This design was run with modified .lib files in place of the original ASAP7 PDK's. Gate delays, capacitances and power were changed (see the excerpt below), so these are not the results of the original ASAP7. The PDK's .lef, .gds and wire RC files are unchanged.

==> config.mk <==
export PLATFORM = asap7
export DESIGN_NAME = cordic_ci_ctrl
export DESIGN_NICKNAME = d
export VERILOG_FILES = /design/src/rtl/cordic_pkg.sv /design/src/rtl/cordic_ci_watchdog.sv /design/src/rtl/cordic_ci_ctrl.sv
export SDC_FILE = /design/constraint.sdc
export NUM_CORES = 1
export LEC_CHECK = 0
export BUFFER_PORTS_ARGS = -buffer_cell BUFx2_ASAP7_75t_R
export CORE_UTILIZATION = 45
export CORNER = TC
export CTS_BUF_LIST = BUFx8_ASAP7_75t_R
export DETAILED_ROUTE_END_ITERATION = 8
export GPL_TIMING_DRIVEN = 0
export HOLD_SLACK_MARGIN = 8.0
export PLACE_DENSITY_LB_ADDON = 0.2
export SLEW_MARGIN = 25
export SYNTH_ARGS = -nofsm -noshare
export SYNTH_HDL_FRONTEND = slang
export SYNTH_SLANG_ARGS = --single-unit
export TC_NLDM_LIB_FILES = /design/modified/asap7sc7p5t_AO_RVT_TT_nldm_211120.lib /design/modified/asap7sc7p5t_INVBUF_RVT_TT_nldm_220122.lib /design/modified/asap7sc7p5t_OA_RVT_TT_nldm_211120.lib /design/modified/asap7sc7p5t_SIMPLE_RVT_TT_nldm_211120.lib /design/modified/asap7sc7p5t_SEQ_RVT_TT_nldm_220123.lib
==> constraint.sdc <==
# times in ps, capacitances in fF
create_clock -name clk -period 785 [get_ports clk]
set_input_delay 78.5 -clock clk [delete_from_list [all_inputs] [get_ports clk]]
set_output_delay 78.5 -clock clk [all_outputs]
set_load 0.5 [all_outputs]
==> src/rtl/cordic_pkg.sv <==
// Shared types and defaults for the CORDIC custom-instruction front end.
// Holds the controller state encoding and the default widths/values.
package cordic_pkg;

  localparam int unsigned CORDIC_DATA_W = 32;
  localparam logic [31:0] CORDIC_ERR_VALUE = 32'hDEAD_BEEF;

  typedef enum logic [1:0] {
    ST_IDLE   = 2'd0,
    ST_LAUNCH = 2'd1,
    ST_WAIT   = 2'd2,
    ST_RESP   = 2'd3
  } cordic_state_e;

endpackage

==> src/rtl/cordic_ci_watchdog.sv <==
// WAIT-state watchdog: counts enabled WAIT cycles and flags expiry on the
// TIMEOUT-th one. Ports: clk, rst, i_count, i_clear, o_expired.
module cordic_ci_watchdog #(
  parameter int unsigned TIMEOUT = 1023
) (
  input  logic clk,
  input  logic rst,
  input  logic i_count,
  input  logic i_clear,
  output logic o_expired
);

  localparam int unsigned CW = $clog2(TIMEOUT + 1);
  localparam logic [CW-1:0] LAST = CW'(TIMEOUT - 1);

  logic [CW-1:0] r_cnt;

  always_ff @(posedge clk) begin
    if (rst || i_clear) begin
      r_cnt <= '0;
    end else if (i_count && (r_cnt != LAST)) begin
      r_cnt <= r_cnt + 1'b1;
    end
  end

  // r_cnt holds the number of WAIT cycles already completed
  assign o_expired = i_count && (r_cnt == LAST);

endmodule

==> src/rtl/cordic_ci_ctrl.sv <==
// Custom-instruction front end: launches the delay stage, captures dp_out on
// its done and returns it with a one-cycle done. Optional watchdog:
// define CORDIC_CTRL_TIMEOUT_EN.
// Ports: clk, rst, clk_en, start, dataa, result, done, busy, dp_in,
// dp_in_valid, dp_out, dly_rst, dly_max, dly_done.
module cordic_ci_ctrl
  import cordic_pkg::*;
#(
  parameter int unsigned DATA_W        = CORDIC_DATA_W,
  parameter int unsigned COUNTER_WIDTH = 10,
  parameter int unsigned DLY_MAX       = 8,
  parameter int unsigned TIMEOUT       = 1023,
  parameter logic [DATA_W-1:0] ERR_VALUE = DATA_W'(CORDIC_ERR_VALUE)
) (
  input  logic                     clk,
  input  logic                     rst,
  input  logic                     clk_en,
  input  logic                     start,
  input  logic [DATA_W-1:0]        dataa,
  output logic [DATA_W-1:0]        result,
  output logic                     done,
  output logic                     busy,
  output logic [DATA_W-1:0]        dp_in,
  output logic                     dp_in_valid,
  input  logic [DATA_W-1:0]        dp_out,
  output logic                     dly_rst,
  output logic [COUNTER_WIDTH-1:0] dly_max,
  input  logic                     dly_done
);

  cordic_state_e     r_state;
  logic [DATA_W-1:0] r_dp_in;
  logic [DATA_W-1:0] r_result;
  logic              r_done;
  logic              r_dly_rst;
  logic              r_dp_in_valid;
  logic              r_pending;
  logic              w_timeout;
  logic              w_in_wait;

  if (DLY_MAX >= (2 ** COUNTER_WIDTH) || TIMEOUT < 1) begin : g_bad_cfg
    $error("cordic_ci_ctrl: DLY_MAX or TIMEOUT out of range");
  end

  assign w_in_wait = (r_state == ST_WAIT);

`ifdef CORDIC_CTRL_TIMEOUT_EN
  cordic_ci_watchdog #(
    .TIMEOUT(TIMEOUT)
  ) u_wdog (
    .clk      (clk),
    .rst      (rst),
    .i_count  (clk_en && w_in_wait),
    .i_clear  (!w_in_wait),
    .o_expired(w_timeout)
  );
`else
  assign w_timeout = 1'b0;
`endif

  always_ff @(posedge clk) begin
    if (rst) begin
      r_state       <= ST_IDLE;
      r_dp_in       <= '0;
      r_result      <= '0;
      r_done        <= 1'b0;
      r_dly_rst     <= 1'b0;
      r_dp_in_valid <= 1'b0;
      r_pending     <= 1'b0;
    end else if (clk_en) begin
      r_done        <= 1'b0;
      r_dly_rst     <= 1'b0;
      r_dp_in_valid <= 1'b0;
      unique case (r_state)
        ST_IDLE: begin
          if (start) begin
            r_dp_in       <= dataa;
            r_dly_rst     <= 1'b1;
            r_dp_in_valid <= 1'b1;
            r_state       <= ST_LAUNCH;
          end
        end
        ST_LAUNCH: r_state <= ST_WAIT;
        ST_WAIT: begin
          // result already captured while frozen
          if (r_pending) begin
            r_pending <= 1'b0;
            r_done    <= 1'b1;
            r_state   <= ST_RESP;
          end else if (dly_done) begin
            r_result <= dp_out;
            r_done   <= 1'b1;
            r_state  <= ST_RESP;
          end else if (w_timeout) begin
            r_result <= ERR_VALUE;
            r_done   <= 1'b1;
            r_state  <= ST_RESP;
          end
        end
        ST_RESP: r_state <= ST_IDLE;
        default: r_state <= ST_IDLE;
      endcase
    end else if (w_in_wait && dly_done && !r_pending) begin
      // dly_done lasts only two cycles; grab dp_out even while frozen
      r_result  <= dp_out;
      r_pending <= 1'b1;
    end
  end

  assign result      = r_result;
  assign done        = r_done;
  assign busy        = (r_state != ST_IDLE);
  assign dp_in       = r_dp_in;
  assign dp_in_valid = r_dp_in_valid;
  assign dly_rst     = r_dly_rst;
  assign dly_max     = COUNTER_WIDTH'(DLY_MAX);

endmodule

==> asap7_excerpts/config.mk <==
# Excerpt of asap7/config.mk
# A value set with ?= is a default, which the design's own settings replace.
export DONT_USE_CELLS          = *x1p*_ASAP7* *xp*_ASAP7*
export DONT_USE_CELLS          += SDF* ICG*
export IO_PLACER_H             ?= M4
export IO_PLACER_V             ?= M5
export PLACE_DENSITY ?= 0.60
export MIN_ROUTING_LAYER       ?= M2
export MIN_CLK_ROUTING_LAYER   ?= M4
export MAX_ROUTING_LAYER       ?= M7
==> asap7_excerpts/tech.lef <==
# Excerpt of asap7/lef/asap7_tech_1x_201209.lef
LAYER M2
  TYPE ROUTING ;
  DIRECTION HORIZONTAL ;
  WIDTH 0.018 ;
  PITCH 0.045 0.036 ;
END M2
LAYER M3
  TYPE ROUTING ;
  DIRECTION VERTICAL ;
  PITCH 0.036 ;
  WIDTH 0.018 ;
END M3
LAYER M4
  TYPE ROUTING ;
  DIRECTION HORIZONTAL ;
  PITCH 0.048 ;
  WIDTH 0.024 ;
END M4
LAYER M5
  TYPE ROUTING ;
  DIRECTION VERTICAL ;
  PITCH 0.048 ;
  WIDTH 0.024 ;
END M5
LAYER M6
  TYPE ROUTING ;
  DIRECTION HORIZONTAL ;
  PITCH 0.064 ;
  WIDTH 0.032 ;
END M6
LAYER M7
  TYPE ROUTING ;
  DIRECTION VERTICAL ;
  PITCH 0.064 ;
  WIDTH 0.032 ;
  TYPE ROUTING ;
  DIRECTION VERTICAL ;
END M7
# Excerpt of asap7/lef/asap7sc7p5t_28_R_1x_220121a.lef
SITE asap7sc7p5t
  CLASS CORE ;
  SIZE 0.054 BY 0.270 ;
END asap7sc7p5t
==> asap7_excerpts/setRC.tcl <==
# Excerpt of asap7/setRC.tcl
# kohm/um and fF/um, for estimates until the routed wires are extracted.
set_layer_rc -layer M2 -resistance 4.62311E-02 -capacitance 1.84542E-01
set_layer_rc -layer M3 -resistance 3.63251E-02 -capacitance 1.53955E-01
set_layer_rc -layer M4 -resistance 2.03083E-02 -capacitance 1.89434E-01
set_layer_rc -layer M5 -resistance 1.93005E-02 -capacitance 1.71593E-01
set_layer_rc -layer M6 -resistance 1.18619E-02 -capacitance 1.76146E-01
set_layer_rc -layer M7 -resistance 1.25311E-02 -capacitance 1.47030E-01
set_wire_rc -signal -resistance 3.23151E-02 -capacitance 1.73323E-01
set_wire_rc -clock -resistance 5.13971E-02 -capacitance 1.44549E-01
==> asap7_excerpts/modified/cells.lib <==
/* modified .lib (not the original values) */
/* Excerpt of the modified library that the flow read. It holds, for a selection of cell families,
   the type with the most instances after synthesis of the first run. Some cells of the worst setup
   path after synthesis of the first run are included. Some of that path's arcs have their delay
   table, with only the index points near the path's slews and loads. Of an arc's conditions, only
   those that set its delay on the path are kept. Further tables are examples, with their first few
   index points only. Units and nominal conditions, the same in each file, are given once.
   Everything else is left out. */
/* /design/modified/asap7sc7p5t_AO_RVT_TT_nldm_211120.lib (modified) */
library (asap7sc7p5t_AO_RVT_TT_nldm_211120) {
  delay_model : table_lookup;
  capacitive_load_unit (1,ff);
  leakage_power_unit : "1pW";
  time_unit : "1ps";
  voltage_unit : "1V";
  input_threshold_pct_fall : 50;
  input_threshold_pct_rise : 50;
  nom_voltage : 0.7;
  output_threshold_pct_fall : 50;
  output_threshold_pct_rise : 50;
  slew_lower_threshold_pct_fall : 10;
  slew_lower_threshold_pct_rise : 10;
  slew_upper_threshold_pct_fall : 90;
  slew_upper_threshold_pct_rise : 90;
  lu_table_template (delay_template_7x7_x1) {
    variable_1 : input_net_transition;
    variable_2 : total_output_net_capacitance;
  }
  power_lut_template (power_template_7x7_x1) {
    variable_1 : input_transition_time;
    variable_2 : total_output_net_capacitance;
  }
  cell (AOI211x1_ASAP7_75t_R) {
    area : 0.17496;
    leakage_power () {
      value : 189.623;
    }
    pin (Y) {
      direction : output;
      function : "(!A1 * !B * !C) + (!A2 * !B * !C)";
      timing () {
        related_pin : "A1";
        timing_sense : negative_unate;
        timing_type : combinational;
        cell_rise (delay_template_7x7_x1) {
          index_1 ("5, 10");
          index_2 ("0.72, 1.44, 2.88");
          values ( \
            "13.1522, 17.3066, 25.5691", \
            "14.4422, 18.6077, 26.885" \
          );
        }
      }
      internal_power () {
        related_pin : "C";
        when : "(!A1 * !A2 * !B)";
        rise_power (power_template_7x7_x1) {
          index_1 ("5, 10");
          index_2 ("0.72, 1.44, 2.88");
          values ( \
            "0.429523, 0.435161, 0.440089", \
            "0.419018, 0.424458, 0.432676" \
          );
        }
      }
    }
    pin (A1) {
      direction : input;
      capacitance : 0.780284;
    }
    pin (A2) {
      direction : input;
      capacitance : 0.859805;
    }
    pin (B) {
      direction : input;
      capacitance : 0.836638;
    }
    pin (C) {
      direction : input;
      capacitance : 0.91598;
    }
  }
}
/* /design/modified/asap7sc7p5t_INVBUF_RVT_TT_nldm_220122.lib (modified) */
library (asap7sc7p5t_INVBUF_RVT_TT_nldm_211120) {
  lu_table_template (delay_template_7x7_x1) {
    variable_1 : input_net_transition;
    variable_2 : total_output_net_capacitance;
  }
  power_lut_template (power_template_7x7_x1) {
    variable_1 : input_transition_time;
    variable_2 : total_output_net_capacitance;
  }
  cell (BUFx2_ASAP7_75t_R) {
    area : 0.0729;
    leakage_power () {
      value : 270.123;
    }
    pin (Y) {
      direction : output;
      function : "A";
      timing () {
        related_pin : "A";
        timing_sense : positive_unate;
        timing_type : combinational;
        cell_rise (delay_template_7x7_x1) {
          index_1 ("10, 20, 40, 80");
          index_2 ("2.88, 5.76, 11.52");
          values ( \
            "31.5571, 40.3009, 56.6415", \
            "36.2313, 44.7798, 61.1167", \
            "44.0768, 52.7145, 69.1212", \
            "54.653, 63.3533, 79.8482" \
          );
        }
      }
    }
    pin (A) {
      direction : input;
      capacitance : 0.384681;
    }
  }
  cell (INVx1_ASAP7_75t_R) {
    area : 0.04374;
    leakage_power () {
      value : 145.803;
    }
    pin (Y) {
      direction : output;
      function : "!A";
      timing () {
        related_pin : "A";
        timing_sense : negative_unate;
        timing_type : combinational;
        cell_rise (delay_template_7x7_x1) {
          index_1 ("5, 10");
          index_2 ("0.72, 1.44, 2.88");
          values ( \
            "5.59479, 7.97141, 12.6162", \
            "7.04648, 9.40888, 14.0234" \
          );
        }
      }
      internal_power () {
        related_pin : "A";
        rise_power (power_template_7x7_x1) {
          index_1 ("5, 10");
          index_2 ("0.72, 1.44, 2.88");
          values ( \
            "0.178717, 0.183393, 0.186552", \
            "0.170868, 0.17528, 0.176631" \
          );
        }
      }
    }
    pin (A) {
      direction : input;
      capacitance : 0.409152;
    }
  }
}
/* /design/modified/asap7sc7p5t_OA_RVT_TT_nldm_211120.lib (modified) */
library (asap7sc7p5t_OA_RVT_TT_nldm_211120) {
  lu_table_template (delay_template_7x7_x1) {
    variable_1 : input_net_transition;
    variable_2 : total_output_net_capacitance;
  }
  cell (OA211x2_ASAP7_75t_R) {
    area : 0.11664;
    leakage_power () {
      value : 385.024;
    }
    pin (Y) {
      direction : output;
      function : "(A1 * B * C) + (A2 * B * C)";
      timing () {
        related_pin : "B";
        timing_sense : positive_unate;
        timing_type : combinational;
        when : "(A1 * !A2 * C)";
        cell_rise (delay_template_7x7_x1) {
          index_1 ("5, 10");
          index_2 ("1.44, 2.88, 5.76");
          values ( \
            "39.2474, 45.301, 55.4022", \
            "41.113, 47.1603, 57.267" \
          );
        }
      }
    }
    pin (A1) {
      direction : input;
      capacitance : 0.395355;
    }
    pin (A2) {
      direction : input;
      capacitance : 0.418695;
    }
    pin (B) {
      direction : input;
      capacitance : 0.318988;
    }
    pin (C) {
      direction : input;
      capacitance : 0.327608;
    }
  }
}
/* /design/modified/asap7sc7p5t_SIMPLE_RVT_TT_nldm_211120.lib (modified) */
library (asap7sc7p5t_SIMPLE_RVT_TT_nldm_211120) {
  lu_table_template (delay_template_7x7_x1) {
    variable_1 : input_net_transition;
    variable_2 : total_output_net_capacitance;
  }
  cell (AND4x1_ASAP7_75t_R) {
    area : 0.10206;
    pin (Y) {
      direction : output;
      function : "(A * B * C * D)";
      timing () {
        related_pin : "A";
        timing_sense : positive_unate;
        timing_type : combinational;
        cell_rise (delay_template_7x7_x1) {
          index_1 ("40, 80, 160");
          index_2 ("0.72, 1.44, 2.88");
          values ( \
            "36.0524, 40.3323, 47.4552", \
            "43.3907, 47.6928, 54.9757", \
            "54.2853, 58.6581, 65.973" \
          );
        }
      }
    }
    pin (A) {
      direction : input;
      capacitance : 0.386503;
    }
    pin (B) {
      direction : input;
      capacitance : 0.359139;
    }
    pin (C) {
      direction : input;
      capacitance : 0.357048;
    }
    pin (D) {
      direction : input;
      capacitance : 0.369056;
    }
  }
  cell (AND5x1_ASAP7_75t_R) {
    area : 0.11664;
    leakage_power () {
      value : 170.276;
    }
    pin (Y) {
      direction : output;
      function : "(A * B * C * D * E)";
    }
    pin (A) {
      direction : input;
      capacitance : 0.335045;
    }
    pin (B) {
      direction : input;
      capacitance : 0.30398;
    }
    pin (C) {
      direction : input;
      capacitance : 0.303377;
    }
    pin (D) {
      direction : input;
      capacitance : 0.304312;
    }
    pin (E) {
      direction : input;
      capacitance : 0.328266;
    }
  }
  cell (NAND2x2_ASAP7_75t_R) {
    area : 0.1458;
    leakage_power () {
      value : 374.066;
    }
    pin (Y) {
      direction : output;
      function : "(!A) + (!B)";
      timing () {
        related_pin : "A";
        timing_sense : negative_unate;
        timing_type : combinational;
        cell_rise (delay_template_7x7_x1) {
          index_1 ("5, 10");
          index_2 ("1.44, 2.88, 5.76");
          values ( \
            "14.122, 18.2814, 26.1115", \
            "16.4421, 20.5448, 28.6193" \
          );
        }
      }
    }
    pin (A) {
      direction : input;
      capacitance : 1.76829;
    }
    pin (B) {
      direction : input;
      capacitance : 1.87636;
    }
  }
  cell (OR2x2_ASAP7_75t_R) {
    area : 0.08748;
    leakage_power () {
      value : 352.937;
    }
    pin (Y) {
      direction : output;
      function : "(A) + (B)";
      timing () {
        related_pin : "B";
        timing_sense : positive_unate;
        timing_type : combinational;
        cell_rise (delay_template_7x7_x1) {
          index_1 ("20, 40");
          index_2 ("1.44, 2.88, 5.76");
          values ( \
            "26.3721, 30.2426, 37.2142", \
            "32.7829, 36.7361, 43.7791" \
          );
        }
      }
    }
    pin (A) {
      direction : input;
      capacitance : 0.359769;
    }
    pin (B) {
      direction : input;
      capacitance : 0.369742;
    }
  }
  cell (TIEHIx1_ASAP7_75t_R) {
    area : 0.04374;
    leakage_power () {
      value : 1.29771;
    }
    pin (H) {
      direction : output;
      function : "1";
    }
  }
}
/* /design/modified/asap7sc7p5t_SEQ_RVT_TT_nldm_220123.lib (modified) */
library (asap7sc7p5t_SEQ_RVT_TT_nldm_220123) {
  lu_table_template (delay_template_7x7) {
    variable_1 : input_net_transition;
    variable_2 : total_output_net_capacitance;
  }
  power_lut_template (passive_power_template_7x1) {
    variable_1 : input_transition_time;
  }
  cell (DFFHQNx1_ASAP7_75t_R) {
    area : 0.2916;
    leakage_power () {
      value : 539.882;
    }
    pin (QN) {
      direction : output;
      function : "IQN";
      timing () {
        related_pin : "CLK";
        timing_sense : non_unate;
        timing_type : rising_edge;
        cell_rise (delay_template_7x7) {
          index_1 ("5, 10");
          index_2 ("1.44, 2.88, 5.76");
          values ( \
            "73.4971, 84.7668, 103.664", \
            "75.9554, 87.2275, 106.122" \
          );
        }
      }
    }
    pin (CLK) {
      direction : input;
      capacitance : 0.427262;
      internal_power () {
        when : "(!D * !QN)";
        fall_power (passive_power_template_7x1) {
          index_1 ("5, 10, 20");
          values ( \
            "0.654174, 0.650262, 0.643537" \
          );
        }
      }
    }
    pin (D) {
      direction : input;
      capacitance : 0.50294;
    }
    ff (IQN,IQNN) {
      clocked_on : "CLK";
      next_state : "!D";
    }
  }
}
# results with the modified .lib
Use of the excerpt's cells after synthesis of the first run
{"cell": "INVx1", "n": 106, "total_area_um2": 4.636}
{"cell": "DFFHQNx1", "n": 69, "total_area_um2": 20.120}
{"cell": "BUFx2", "n": 43, "total_area_um2": 3.135}
{"cell": "OA211x2", "n": 35, "total_area_um2": 4.082}
{"cell": "AOI211x1", "n": 32, "total_area_um2": 5.599}
{"cell": "AND5x1", "n": 32, "total_area_um2": 3.732}
{"cell": "OR2x2", "n": 32, "total_area_um2": 2.799}
{"cell": "NAND2x2", "n": 1, "total_area_um2": 0.146}
{"cell": "AND4x1", "n": 1, "total_area_um2": 0.102}
{"cell": "TIEHIx1", "n": 1, "total_area_um2": 0.044}
{"cell": "types not in the excerpt (11)", "n": 49, "total_area_um2": 6.357}
{"cell": "all cells", "n": 401, "total_area_um2": 50.753}

Cell delays on the worst setup path before layout of the first run
Ideal clock, no wire load.
{"block": "synth_path_start", "path_kind": "register -> register", "launch_clock_arrival_ps": 0.0}
{"cell": "DFFHQNx1", "pins": "CLK->QN", "edges": "rise->rise", "input_transition_ps": 0.0, "output_load_fF": 4.25, "arc_delay_ps": 91.3}
{"cell": "AND4x1", "pins": "A->Y", "edges": "rise->rise", "input_transition_ps": 68.7, "output_load_fF": 2.26, "arc_delay_ps": 49.7}
{"cell": "BUFx2", "pins": "A->Y", "edges": "rise->rise", "input_transition_ps": 29.4, "output_load_fF": 3.86, "arc_delay_ps": 42.9}
{"cell": "OR2x2", "pins": "B->Y", "edges": "rise->rise", "input_transition_ps": 30.2, "output_load_fF": 0.32, "arc_delay_ps": 26.6}
{"cell": "OA211x2", "pins": "B->Y", "edges": "rise->rise", "input_transition_ps": 8.0, "output_load_fF": 0.87, "arc_delay_ps": 37.9}
{"cell": "BUFx6f", "pins": "A->Y", "edges": "rise->rise", "input_transition_ps": 17.5, "output_load_fF": 0.50, "arc_delay_ps": 24.0}
{"block": "synth_path_end", "arrival_time_ps": 272.4, "t_required_ps": 762.3, "setup_slack_ps": 489.9}

# results with the modified .lib
==> metrics.md, run 1 <==
| Metric | Value |
|---|---|
| Result of the run | completed |
| Most common cell after layout, fill and taps aside | BUFx2_ASAP7_75t_R |
| Drt wl/cell | around 1.6 um |
| Initial Utilization | 0.455 |
| Class of the most critical hold timing path | primary input to flip-flop |
| Number of nets in the finished design | 624 |
| Core occupancy in the finished layout | 0.584 |
| Slew headroom | 0.756 |
| Number of CTS-inserted buffers | 9 |
| Later-pin clock latency in the skew report | 72 ps |
| Average cell area after synthesis | 0.127 um^2 |
| Via/cell ratio | 5.84 |
| Clock transition time at the flip-flop clock pins of the worst setup and hold paths | 20 ps |
| P_leak | 138 nW |
| M4 layer wire length in the routed design | around 100 um |
| Final count of pins violating max slew | 0 |
| Tot GR Track Use | 0.0809 |
| CTS tree | built |
| Power per Cell Area | roughly 4100 mW/mm^2 |
| Hold-fix buffers at CTS | 0 |
| Setup TNS | 0 ps |
| Port-buffer cells | between 100 and 150 |
| Fraction of final layout cells sized beyond drive strength 1 | 0.531 |
| Final GP Congestion | 0.536 |
| Number of setup violations in the final report | 0 |
| Global-route wire length before repair | around 1700 um |
| Detailed-route via count | roughly 3,700 |
| Post-route DRC violation count | 0 |
| Max Freq | between 3000 and 4000 MHz |
| Non-filler instance count after layout | 637 |
| Final number of hold-violating endpoints | 0 |
| Number of different library cells in the post-synthesis netlist | 21 |
| DRC marker count from the first detailed-route iteration | 60 |
| Cell area after synthesis | 50.8 um^2 |
| Crit path max fanout | 7 |
| Post-Place Cells | 622 |
| Worst slew pin tran | slightly below 80 ps |
| Yosys reg bits | 69 |
| Antenna Nets Post-Route | 0 |
| Gr ovfl total | 0 |
| Number of buffers inserted by post-CTS setup repair | 0 |
| Number of ports placed on the die boundary | 147 |
| Inserted Diodes | 0 |
| CTS root buf | BUFx8_ASAP7_75t_R |
| Post-synth top area share | 0.396 |
| P&R area growth vs syn | 28.3% |
| Cell accounting for the most synthesized area | DFFHQNx1_ASAP7_75t_R |
| TritonCTS sink count | a little under 70 |
| FILL cells | ~620 |
| Via count of the first global-routing pass | 3,891 |
| Core area | around 110 um^2 |
| Number of H-tree levels | 3 |
| Overall die area | 159 um^2 |
| Largest voltage drop on the vdd net | approximately 1600 uV |
| Required time reported for the critical path endpoint | 707 ps |
| Worst Path Class, Setup | flip-flop to output port |
| First-pass DRT Iterations | 2 |
| M2 routed wirelength after detailed routing | 407 um |
| Arrival time of data at the critical path endpoint | about 250 ps |
| Reported max-cap violation count | 0 |
| Largest net degree at the start of global routing | 11 |
| Cell row count | 39 |
| Clk_skew | around 2.8 ps |
| Commonest cells after routing, fill and taps aside | 178 x BUFx2_ASAP7_75t_R, 108 x INVx1_ASAP7_75t_R, 69 x DFFHQNx1_ASAP7_75t_R |
| Layout Cell Area excl Fill | 65.1 um^2 |
| Total of warnings raised by yosys | 1 |
| Die Y | 12.6 um |
| Die width | between 10 and 15 um |
| Unrepaired setup endpoints after global routing | false |
| Gates resized, CTS repair | 0 |
| Hpwl dp | about 800 um |
| M3 wire length | 447 um |
| Kind of end point of the critical path | output port |
| Number of buffers between clock root and the deepest sink | 2 |
| Total Power | around 0.00026 W |
| DP Area | about 63 um^2 |
| Min Clock Period, post-route | ~330 ps |
| Gate Count Post-Synth | about 400 |
| Proportion of synthesized chip area in sequential cells | 0.396 |
| Critical Path Source Type | flip-flop |
| Total wire length after detailed routing | between 1000 and 1500 um |
| Top cells by area in the synthesized netlist | DFFHQNx1_ASAP7_75t_R 40%, AOI211x1_ASAP7_75t_R 11%, BUFx6f_ASAP7_75t_R 9.5%, INVx1_ASAP7_75t_R 9.1%, OA211x2_ASAP7_75t_R 8.0% |
| Portion of the clock cycle consumed by the worst path in the final layout | 0.416 |
==> area by class of cell <==
| class | count | area [um^2] | area share |
|---|---|---|---|
| Tap cell | 78 | 2.27 | 0.0349 |
| Timing Repair Buffer | 135 | 9.84 | 0.151 |
| Multi-Input combinational cell | 148 | 18.0 | 0.276 |
| Inverter | 106 | 4.64 | 0.0712 |
| Clock inverter | 6 | 0.335 | 0.00515 |
| Tie cell | 10 | 0.437 | 0.00672 |
| Clock buffer | 9 | 1.57 | 0.0242 |
| Buffer | 76 | 7.95 | 0.122 |
| Sequential cell | 69 | 20.1 | 0.309 |
==> where the power goes <==
group / switching [W] / total [W] / internal (W) / leakage [nW]
combinational: 0.0000170 / 0.0000554 / 0.0000383 / 97.2
sequential: 0.00000213 / 0.000131 / 0.000128 / 36.1
clock: 0.0000320 / 0.0000790 / 0.0000470 / 5.06
==> through the flow <==
stage / setup slack, ps / hold slack (ps)
CTS: 455 / 27.1
floorplan: 490 / 72.3
finish: 458 / 29.0
global route: 446 / 27.2
detailed placement: 462 / 74.1
global placement: 464 / 74.6
==> final timing paths <==
check                               start                       to  slack (ps)  cells past startpoint
setup / recovery  r_state[1]$_SDFFE_PP0P_                     busy         458                      2
hold / removal                        rst  result[31]$_SDFFE_PP0P_          29                      2
setup reg to reg  r_state[1]$_SDFFE_PP0P_   dp_in[30]$_SDFFE_PP0P_         463                      5
hold reg to reg    result[1]$_SDFFE_PP0P_   result[1]$_SDFFE_PP0P_          75                      1
==> flip-flops by register name, indices dropped and copies added, names as in the netlist <==
register,cells
done,1
dp_in,32
dp_in_valid,1
r_pending,1
r_state,2
result,32
==> worst max-delay path, stage by stage (launching register included) <==
cell,delay (ps)
DFFHQNx1_ASAP7_75t_R,102
NAND2x2_ASAP7_75t_R,37
BUFx2_ASAP7_75t_R,37
==> cells in the mapped netlist, drive strengths merged <==
master	instances
INV	106
BUF	76
DFFHQN	69
OA211	35
AND5	32
AOI211	32
OR2	32
OR3	5
AND2	2
AND3	2
AO21	2
NAND2	2
AND4	1
AO31	1
OA21	1
OR4	1
TIEHI	1
TIELO	1
==> logic make-up (layout without fill, tap and decap cells) <==
kind of cell           Yosys count  in the layout  share of synthesized area
AND/OR/NAND/NOR                 77             77                      0.153
other                            2             10                    0.00172
buffers and inverters          182            332                      0.248
flip-flops                      69             69                      0.396
AO/OA/AOI/OAI                   71             71                      0.201
==> metal layers <==
layer | track usage | up-vias | part of all wire
M1 | - | 1565 | -
M2 | 0.173 | 1821 | 0.39
M3 | 0.144 | 238 | 0.43
M4 | 0.0375 | 93 | 0.10
M5 | 0.0461 | 2 | 0.073
M6 | 0 | 0 | 0
M7 | 0 | - | 0
(Power assumes the default switching activity.)
==> run 2, diff against run 1 <==
--- a/config.mk
+++ b/config.mk
@@ -5,6 +5,7 @@
 export SDC_FILE = /design/constraint.sdc
 export NUM_CORES = 1
 export LEC_CHECK = 0
+export ABC_AREA = 1
 export BUFFER_PORTS_ARGS = -buffer_cell BUFx2_ASAP7_75t_R
 export CORE_UTILIZATION = 45
 export CORNER = TC
==> constraint.sdc (replaced) <==
# times in ps, capacitances in fF
create_clock -name clk -period 310 [get_ports clk]
set_input_delay 31 -clock clk [delete_from_list [all_inputs] [get_ports clk]]
set_output_delay 31 -clock clk [all_outputs]
set_load 0.5 [all_outputs]
# results with the modified .lib
==> metrics.md, run 2 <==
| Metric | Value |
|---|---|
| Worst-case reg-to-reg path depth | 7 (was 5) |
| Inserted Diodes | 0 (unchanged) |
| Worst slew pin tran | 68.6 ps (was 78.1 ps) |
| First-pass DRT Iterations | 2 (unchanged) |
| Required time reported for the critical path endpoint | 368 ps (was 707 ps) |
| Share of flip-flops with an asynchronous set or reset after synthesis | 0 (unchanged) |
| Initial Utilization | 0.455 (about the same) |
| Count of cells along the worst hold path | 5 (was 2) |
| Overall die area | 159 um^2 (about the same) |
| Clk_skew | 3.58 ps (was 2.82 ps) |
| CTS tree | built (unchanged) |
| FILL cells | 600 (was 616) |
| Origin of the critical flop-to-flop path | r_state[1]$_SDFFE_PP0P_ (unchanged) |
| Total of warnings raised by yosys | 1 (unchanged) |
| Max stage delay cell, worst path | DFFHQNx1_ASAP7_75t_R (unchanged) |
| Gr ovfl total | 0 (unchanged) |
| M4 layer wire length in the routed design | 108 um (was 104 um) |
| Cell accounting for the most synthesized area | DFFHQNx1_ASAP7_75t_R (unchanged) |
| Power per Cell Area | 9680 mW/mm^2 (was 4070 mW/mm^2) |
| Result of the run | completed (unchanged) |
| Critical Path Source Type | flip-flop (unchanged) |
| Number of ports placed on the die boundary | 147 (unchanged) |
| Portion of the clock cycle consumed by the worst path in the final layout | 0.923 |
| Die width | 12.6 um (about the same) |
| Die Y | 12.6 um (about the same) |
| Final GP Congestion | 0.527 (was 0.536) |
| Unrepaired setup endpoints after global routing | false (unchanged) |
| Class of the most critical hold timing path | primary input to flip-flop (unchanged) |
| Port-buffer cells | 135 (unchanged) |
| Commonest cells after routing, fill and taps aside | 214 x BUFx2_ASAP7_75t_R, 138 x INVx1_ASAP7_75t_R, 69 x DFFHQNx1_ASAP7_75t_R (was 178 x BUFx2_ASAP7_75t_R, 108 x INVx1_ASAP7_75t_R, 69 x DFFHQNx1_ASAP7_75t_R) |
| Dominant synthesized flop cell | DFFHQNx1_ASAP7_75t_R (unchanged) |
| Setup slack on the worst flop-to-flop path | 24 ps (was 463 ps) |
| Setup TNS | 0 ps (unchanged) |
| Number of setup violations in the final report | 0 (unchanged) |
| Endpoint, Worst Hold | dp_in[5]$_SDFFE_PP0P_ (was result[31]$_SDFFE_PP0P_) |
| Core area | 111 um^2 (unchanged) |
| Slew headroom | 0.786 (was 0.756) |
| Reported max-cap violation count | 0 (unchanged) |
| Post-route DRC violation count | 0 (unchanged) |
| Detailed-route via count | 3,806 (was 3,719) |
| Relative contribution of the clock network to total power | 0.298 (about the same) |
| Most common cell after layout, fill and taps aside | BUFx2_ASAP7_75t_R (unchanged) |
| Largest voltage drop on the vdd net | 4600 uV (was 1560 uV) |
| Worst setup timing slack at the placement stage | 24.1 ps (was 462 ps) |
| Setup slack of the critical path after layout | 23.9 ps (was 458 ps) |
| Total wire length after detailed routing | 967 um (was 1040 um) |
| Register cell area after layout | 20.1 um^2 (unchanged) |
| Post-synth top area share | 0.397 (was 0.396) |
| Final count of pins violating max slew | 0 (unchanged) |
| Number of buffers inserted by post-CTS setup repair | 0 (unchanged) |
| Kind of end point of the critical path | flip-flop (was output port) |
| Arrival time of data at the critical path endpoint | 344 ps (was 248 ps) |
| Fraction of final layout cells sized beyond drive strength 1 | 0.468 (was 0.531) |
| Antenna Nets Post-Route | 0 (unchanged) |
| Number of nets in the finished design | 746 (was 624) |
| Later-pin clock latency in the skew report | 73 ps (was 72 ps) |
| Crit path cell chain | AND2x2 > NAND2x1 > BUFx6f > BUFx6f > NOR2x1 > INVx1 > AND2x2 (was NAND2x2 > BUFx2) |
| Share of total power consumed by net switching | 0.207 (was 0.193) |
| M3 wire length | 427 um (was 447 um) |
| Final number of hold-violating endpoints | 0 (unchanged) |
| Stage delay of the slowest cell on the critical path | 92 ps (was 102 ps) |
| Global-route wire length before repair | 1660 um (was 1720 um) |
| P&R area growth vs syn | 37.9% (was 28.3%) |
| Cell area after synthesis | 50.7 um^2 (was 50.8 um^2) |
| Most numerous cell types in the synthesized netlist | 138 x INVx1_ASAP7_75t_R, 69 x DFFHQNx1_ASAP7_75t_R, 68 x AOI21x1_ASAP7_75t_R, 68 x NOR2x1_ASAP7_75t_R, 67 x AND2x2_ASAP7_75t_R (was 106 x INVx1_ASAP7_75t_R, 69 x DFFHQNx1_ASAP7_75t_R, 43 x BUFx2_ASAP7_75t_R) |
| Gates resized, CTS repair | 0 (unchanged) |
| Min Clock Period, post-route | 286 ps |
| Hpwl dp | 750 um (was 798 um) |
| Clock transition time at the flip-flop clock pins of the worst setup and hold paths | 21 ps (was 20 ps) |
| Critical R2R Capture | dp_in[12]$_SDFFE_PP0P_ (was dp_in[30]$_SDFFE_PP0P_) |
| Top cells by area in the synthesized netlist | DFFHQNx1_ASAP7_75t_R 40%, AOI21x1_ASAP7_75t_R 16%, INVx1_ASAP7_75t_R 12%, NOR2x1_ASAP7_75t_R 12%, AND2x2_ASAP7_75t_R 12% (was DFFHQNx1_ASAP7_75t_R 40%, AOI211x1_ASAP7_75t_R 11%, BUFx6f_ASAP7_75t_R 9.5%, INVx1_ASAP7_75t_R 9.1%, OA211x2_ASAP7_75t_R 8.0%) |
| Average cell area after synthesis | 0.111 um^2 (was 0.127 um^2) |
| Cell row count | 39 (unchanged) |
| Sequential power share | 0.498 (was 0.493) |
| Via count of the first global-routing pass | 4,001 (was 3,891) |
| Multi-input gate area | 21.1 um^2 (was 18.0 um^2) |
| Logic gate share of total power | 0.204 (was 0.209) |
| M2 routed wirelength after detailed routing | 372 um (was 407 um) |
| Tot GR Track Use | 0.0786 (was 0.0809) |
| Crit path max fanout | 10 (was 7) |
| Worst Min Path Start | dataa[5] (was rst) |
| Number of buffers between clock root and the deepest sink | 2 (unchanged) |
| Buffering stage count on the worst path with inverters included | 3 (was 1) |
| Cell internal power dissipation | 0.000537 W (was 0.000214 W) |
| CTS root buf | BUFx8_ASAP7_75t_R (unchanged) |
| Highest metal used | M5 |
| TritonCTS sink count | 69 (unchanged) |
| Drt wl/cell | 1.28 um (was 1.63 um) |
| Worst path top cell family by delay | simple AND/OR/NAND/NOR gates (was flip-flops) |
| Number of different library cells in the post-synthesis netlist | 22 (was 21) |
| Gate Count Post-Synth | 456 (was 401) |
| DRC marker count from the first detailed-route iteration | 31 (was 60) |
| Largest net degree at the start of global routing | 11 (unchanged) |
| Via/cell ratio | 5.03 (was 5.84) |
| Number of CTS-inserted buffers | 9 (unchanged) |
| Worst Path Class, Setup | flip-flop to flip-flop (was flip-flop to output port) |
| Yosys reg bits | 69 (unchanged) |
| Proportion of synthesized chip area in sequential cells | 0.397 (was 0.396) |
| Number of H-tree levels | 3 (unchanged) |
| P_leak | 144 nW (was 138 nW) |
| P_sw | 0.000140 W (was 0.0000511 W) |
| Max Freq | approximately 3500 MHz |
| Most common cell in the netlist | INVx1_ASAP7_75t_R (unchanged) |
-- run 2: cell count changes in the layout (fill, tap and decap cells not counted), moves of 32 or more --
cell / delta
AND2x2_ASAP7_75t_R: +65
AND5x1_ASAP7_75t_R: -32
AOI21x1_ASAP7_75t_R: +68
BUFx2_ASAP7_75t_R: +36
NOR2x1_ASAP7_75t_R: +68
OA211x2_ASAP7_75t_R: -35
OR2x2_ASAP7_75t_R: -32
-- run 2: metrics by stage --
stage,utilization,cell area (um^2),instances,power [W],hold slack [ps]
floorplan,-,51.1,464,0.000431,40.3
global placement,0.567,63.2,677,0.000473,73.1
detailed placement,0.567,63.2,677,0.000474,73.7
CTS,0.627,69.9,757,0.000683,14.8
global route,0.627,69.9,757,0.000699,14.0
finish,0.627,69.9,757,0.000677,16.7
-- run 2: worst max-delay path by stage --
stage | startpoint | end | slack (ps) | cells after the start
floorplan | r_state[1]$_SDFFE_PP0P_ | dp_in[4]$_SDFFE_PP0P_ | 44 | 7
global placement | r_state[1]$_SDFFE_PP0P_ | dp_in[10]$_SDFFE_PP0P_ | 27 | 7
detailed placement | r_state[1]$_SDFFE_PP0P_ | dp_in[8]$_SDFFE_PP0P_ | 24 | 7
CTS | r_state[1]$_SDFFE_PP0P_ | dp_in[8]$_SDFFE_PP0P_ | 24 | 7
global route | r_state[1]$_SDFFE_PP0P_ | dp_in[16]$_SDFFE_PP0P_ | 9 | 7
finish | r_state[1]$_SDFFE_PP0P_ | dp_in[12]$_SDFFE_PP0P_ | 24 | 7
-- run 2: timing repair --
action                                 4_1_cts  5_1_grt
hold buffers                                67        0
setup endpoints to repair                    0        0
endpoints found under the hold margin       69        0
-- run 2: tightest hold or removal path: stages --
cell                delay (ps)
BUFx2_ASAP7_75t_R           21
BUFx2_ASAP7_75t_R           25
NOR2x1_ASAP7_75t_R          12
INVx1_ASAP7_75t_R            5
AND2x2_ASAP7_75t_R          18
-- run 2: power groups by stage --
stage	combinational [W]	clock, W	sequential [W]
final	0.000138	0.000202	0.000337
after global routing	0.000146	0.000215	0.000338
after CTS	0.000140	0.000206	0.000337
after detailed placement	0.000124	0	0.000349
after global placement	0.000124	0	0.000349
after floorplan	0.0000828	0	0.000348
-- run 2: area by class of cell --
class / instances / area share
buffer: 32 / 0.0482
clock buffer: 9 / 0.0225
clock inverter: 4 / 0.00396
inverter: 139 / 0.0872
multi-input combinational: 214 / 0.301
sequential: 69 / 0.288
tap: 78 / 0.0325
tie: 10 / 0.00626
timing repair buffer: 202 / 0.211
-- run 2: kinds of logic after synthesis --
logic type,synth area share
other,0.00172
DFF,0.397
buffers and inverters,0.187
and+or+nand+nor,0.250
AOI/OAI and AO/OA,0.165
-- run 2: metal layers --
layer,vias to the layer above,track usage
M6,0,0
M3,219,0.147
M7,-,0
M4,80,0.0397
M2,1804,0.162
M1,1703,-
M5,0,0.0408
==> run 3, diff against run 2 <==
==> constraint.sdc (replaced) <==
# times in ps, capacitances in fF
create_clock -name clk -period 274 [get_ports clk]
set_input_delay 27.4 -clock clk [delete_from_list [all_inputs] [get_ports clk]]
set_output_delay 27.4 -clock clk [all_outputs]
set_load 0.5 [all_outputs]
# results with the modified .lib
==> metrics.md, run 3 (synthesis gave the netlist of run 2 again) <==
| Metric | Value |
|---|---|
| Worst Min Path Start | dataa[5] (unchanged) |
| Gr ovfl total | 0 (unchanged) |
| CTS root buf | BUFx8_ASAP7_75t_R (unchanged) |
| Later-pin clock latency in the skew report | 73 ps (about the same) |
| Worst slew pin tran | 64.4 ps (was 68.6 ps) |
| Setup TNS | 0 ps (unchanged) |
| Core area | 111 um^2 (unchanged) |
| Tot GR Track Use | 0.0801 (was 0.0786) |
| P_leak | 156 nW (was 144 nW) |
| Start point of the critical path | r_state[0]$_SDFFE_PP0P_ (was r_state[1]$_SDFFE_PP0P_) |
| Number of ports placed on the die boundary | 147 (unchanged) |
| Final GP Congestion | 0.527 (unchanged) |
| Clk_skew | 3.55 ps (was 3.58 ps) |
| Crit path max fanout | 8 (was 10) |
| Hpwl dp | 750 um (unchanged) |
| Die width | 12.6 um (unchanged) |
| Drt wl/cell | 1.33 um (was 1.28 um) |
| Power per Cell Area | 10,700 mW/mm^2 (was 9680 mW/mm^2) |
| P&R area growth vs syn | 44.1% (was 37.9%) |
| CTS tree | built (unchanged) |
| Initial Utilization | 0.455 (unchanged) |
| Result of the run | completed (unchanged) |
| Layout Cell Area excl Fill | 73.1 um^2 (was 69.9 um^2) |
| Portion of the clock cycle consumed by the worst path in the final layout | 0.998 (was 0.923) |
| Port-buffer cells | 135 (unchanged) |
| Post-route DRC violation count | 0 (unchanged) |
| Largest voltage drop on the vdd net | 5260 uV (was 4600 uV) |
| Arrival time of data at the critical path endpoint | 331 ps (was 344 ps) |
| Overall die area | 159 um^2 (unchanged) |
| Number of setup violations in the final report | 0 (unchanged) |
| Total wire length after detailed routing | 1020 um (was 967 um) |
| Via/cell ratio | 5.04 (was 5.03) |
| DRC marker count from the first detailed-route iteration | 28 (was 31) |
| Critical Path Source Type | flip-flop (unchanged) |
| Min Clock Period, post-route | 273 ps (was 286 ps) |
| TritonCTS sink count | 69 (unchanged) |
| Slew headroom | 0.799 (was 0.786) |
| Origin of the critical flop-to-flop path | r_state[0]$_SDFFE_PP0P_ (was r_state[1]$_SDFFE_PP0P_) |
| Required time reported for the critical path endpoint | 332 ps (was 368 ps) |
| Antenna Nets Post-Route | 0 (unchanged) |
| Clock transition time at the flip-flop clock pins of the worst setup and hold paths | 21 ps (about the same) |
| Class of the most critical hold timing path | primary input to flip-flop (unchanged) |
| Largest net degree at the start of global routing | 11 (unchanged) |
| Number of CTS-inserted buffers | 9 (unchanged) |
| Most common cell after layout, fill and taps aside | BUFx2_ASAP7_75t_R (unchanged) |
| Max Freq | 3660 MHz (was 3490 MHz) |
| Number of nets in the finished design | 758 (was 746) |
| DP Area | 63.2 um^2 (unchanged) |
| Number of buffers between clock root and the deepest sink | 2 (unchanged) |
| FILL cells | 588 (was 600) |
| Number of H-tree levels | 3 (unchanged) |
| Global-route wire length before repair | 1690 um (was 1660 um) |
| Cell row count | 39 (unchanged) |
| Worst Path Class, Setup | flip-flop to flip-flop (unchanged) |
| Commonest cells after routing, fill and taps aside | 214 x BUFx2_ASAP7_75t_R, 138 x INVx1_ASAP7_75t_R, 69 x DFFHQNx1_ASAP7_75t_R (unchanged) |
| First-pass DRT Iterations | 2 (unchanged) |
| Fraction of final layout cells sized beyond drive strength 1 | 0.499 (was 0.468) |
| Die Y | 12.6 um (unchanged) |
| Unrepaired setup endpoints after global routing | true (was false) |
| Final count of pins violating max slew | 0 (unchanged) |
| Reported max-cap violation count | 0 (unchanged) |
| Detailed-route via count | 3,874 (was 3,806) |
| Final number of hold-violating endpoints | 0 (unchanged) |
| Inserted Diodes | 0 (unchanged) |
| Kind of end point of the critical path | flip-flop (unchanged) |
| Via count of the first global-routing pass | 4,029 (was 4,001) |
-- run 3: repair_timing --
item,in CTS,in global routing
gates cloned,2,4
pin swaps,2,3
endpoints found under the hold margin,69,0
hold buffers,67,0
resized for setup,3,35
setup buffers,3,3
endpoints found under the setup margin,58,59
-- run 3: worst paths after layout --
kind	depth (start not counted)	slack [ps]	endpoint
max	7	0.5	result[14]$_SDFFE_PP0P_
max reg2reg	7	0.5	result[14]$_SDFFE_PP0P_
min reg2reg	3	79	done$_SDFFE_PP0P_
min	5	13	dp_in[5]$_SDFFE_PP0P_
-- run 3: report_power, final --
group | total (W) | switching, W | internal [W]
combinational | 0.000172 | 0.0000573 | 0.000115
sequential | 0.000382 | 0.0000120 | 0.000370
clock | 0.000229 | 0.0000941 | 0.000135
total | 0.000783 | 0.000163 | 0.000619
-- run 3: metrics by stage --
step                      power [W]  setup WS, ps  hold slack, ps  utilization  cells
after CTS                  0.000777       -0.0185            11.2        0.634    762
after global placement     0.000535         -8.70            69.5        0.567    677
after detailed placement   0.000536         -11.9            70.1        0.567    677
after floorplan            0.000487          8.29            36.7            -    464
final                      0.000783         0.505            12.9        0.656    769
after global routing       0.000807         -9.99            10.4        0.656    769
-- run 3: layout make-up --
type                            count  area, um^2  area share
Sequential cell                    69        20.1       0.275
Tap cell                           78        2.27      0.0311
Timing Repair Buffer              213        16.4       0.224
Buffer                             32        3.79      0.0519
Tie cell                           10       0.437     0.00599
Inverter                          139        6.09      0.0834
Clock buffer                        9        1.57      0.0215
Clock inverter                      4       0.277     0.00379
Multi-Input combinational cell    215        22.1       0.303
-- run 3: per-layer routing --
layer  routed length, um  up-vias  GRT usage  part of all wire
M1                     -     1728          -                 -
M2                   389     1860      0.163              0.38
M3                   465      206      0.152              0.46
M4                   105       80     0.0397              0.10
M5                    58        0     0.0408             0.057
M6                     0        0          0                 0
M7                     0        -          0                 0
-- run 3: critical path: stages, from the launching register on --
cell and delay (ps):
DFFHQNx1_ASAP7_75t_R 88, INVx2_ASAP7_75t_R 16, NOR2x2_ASAP7_75t_R 22, NAND2x2_ASAP7_75t_R 46, BUFx6f_ASAP7_75t_R 45, NOR2x1_ASAP7_75t_R 14, INVx1_ASAP7_75t_R 7, AND2x2_ASAP7_75t_R 18
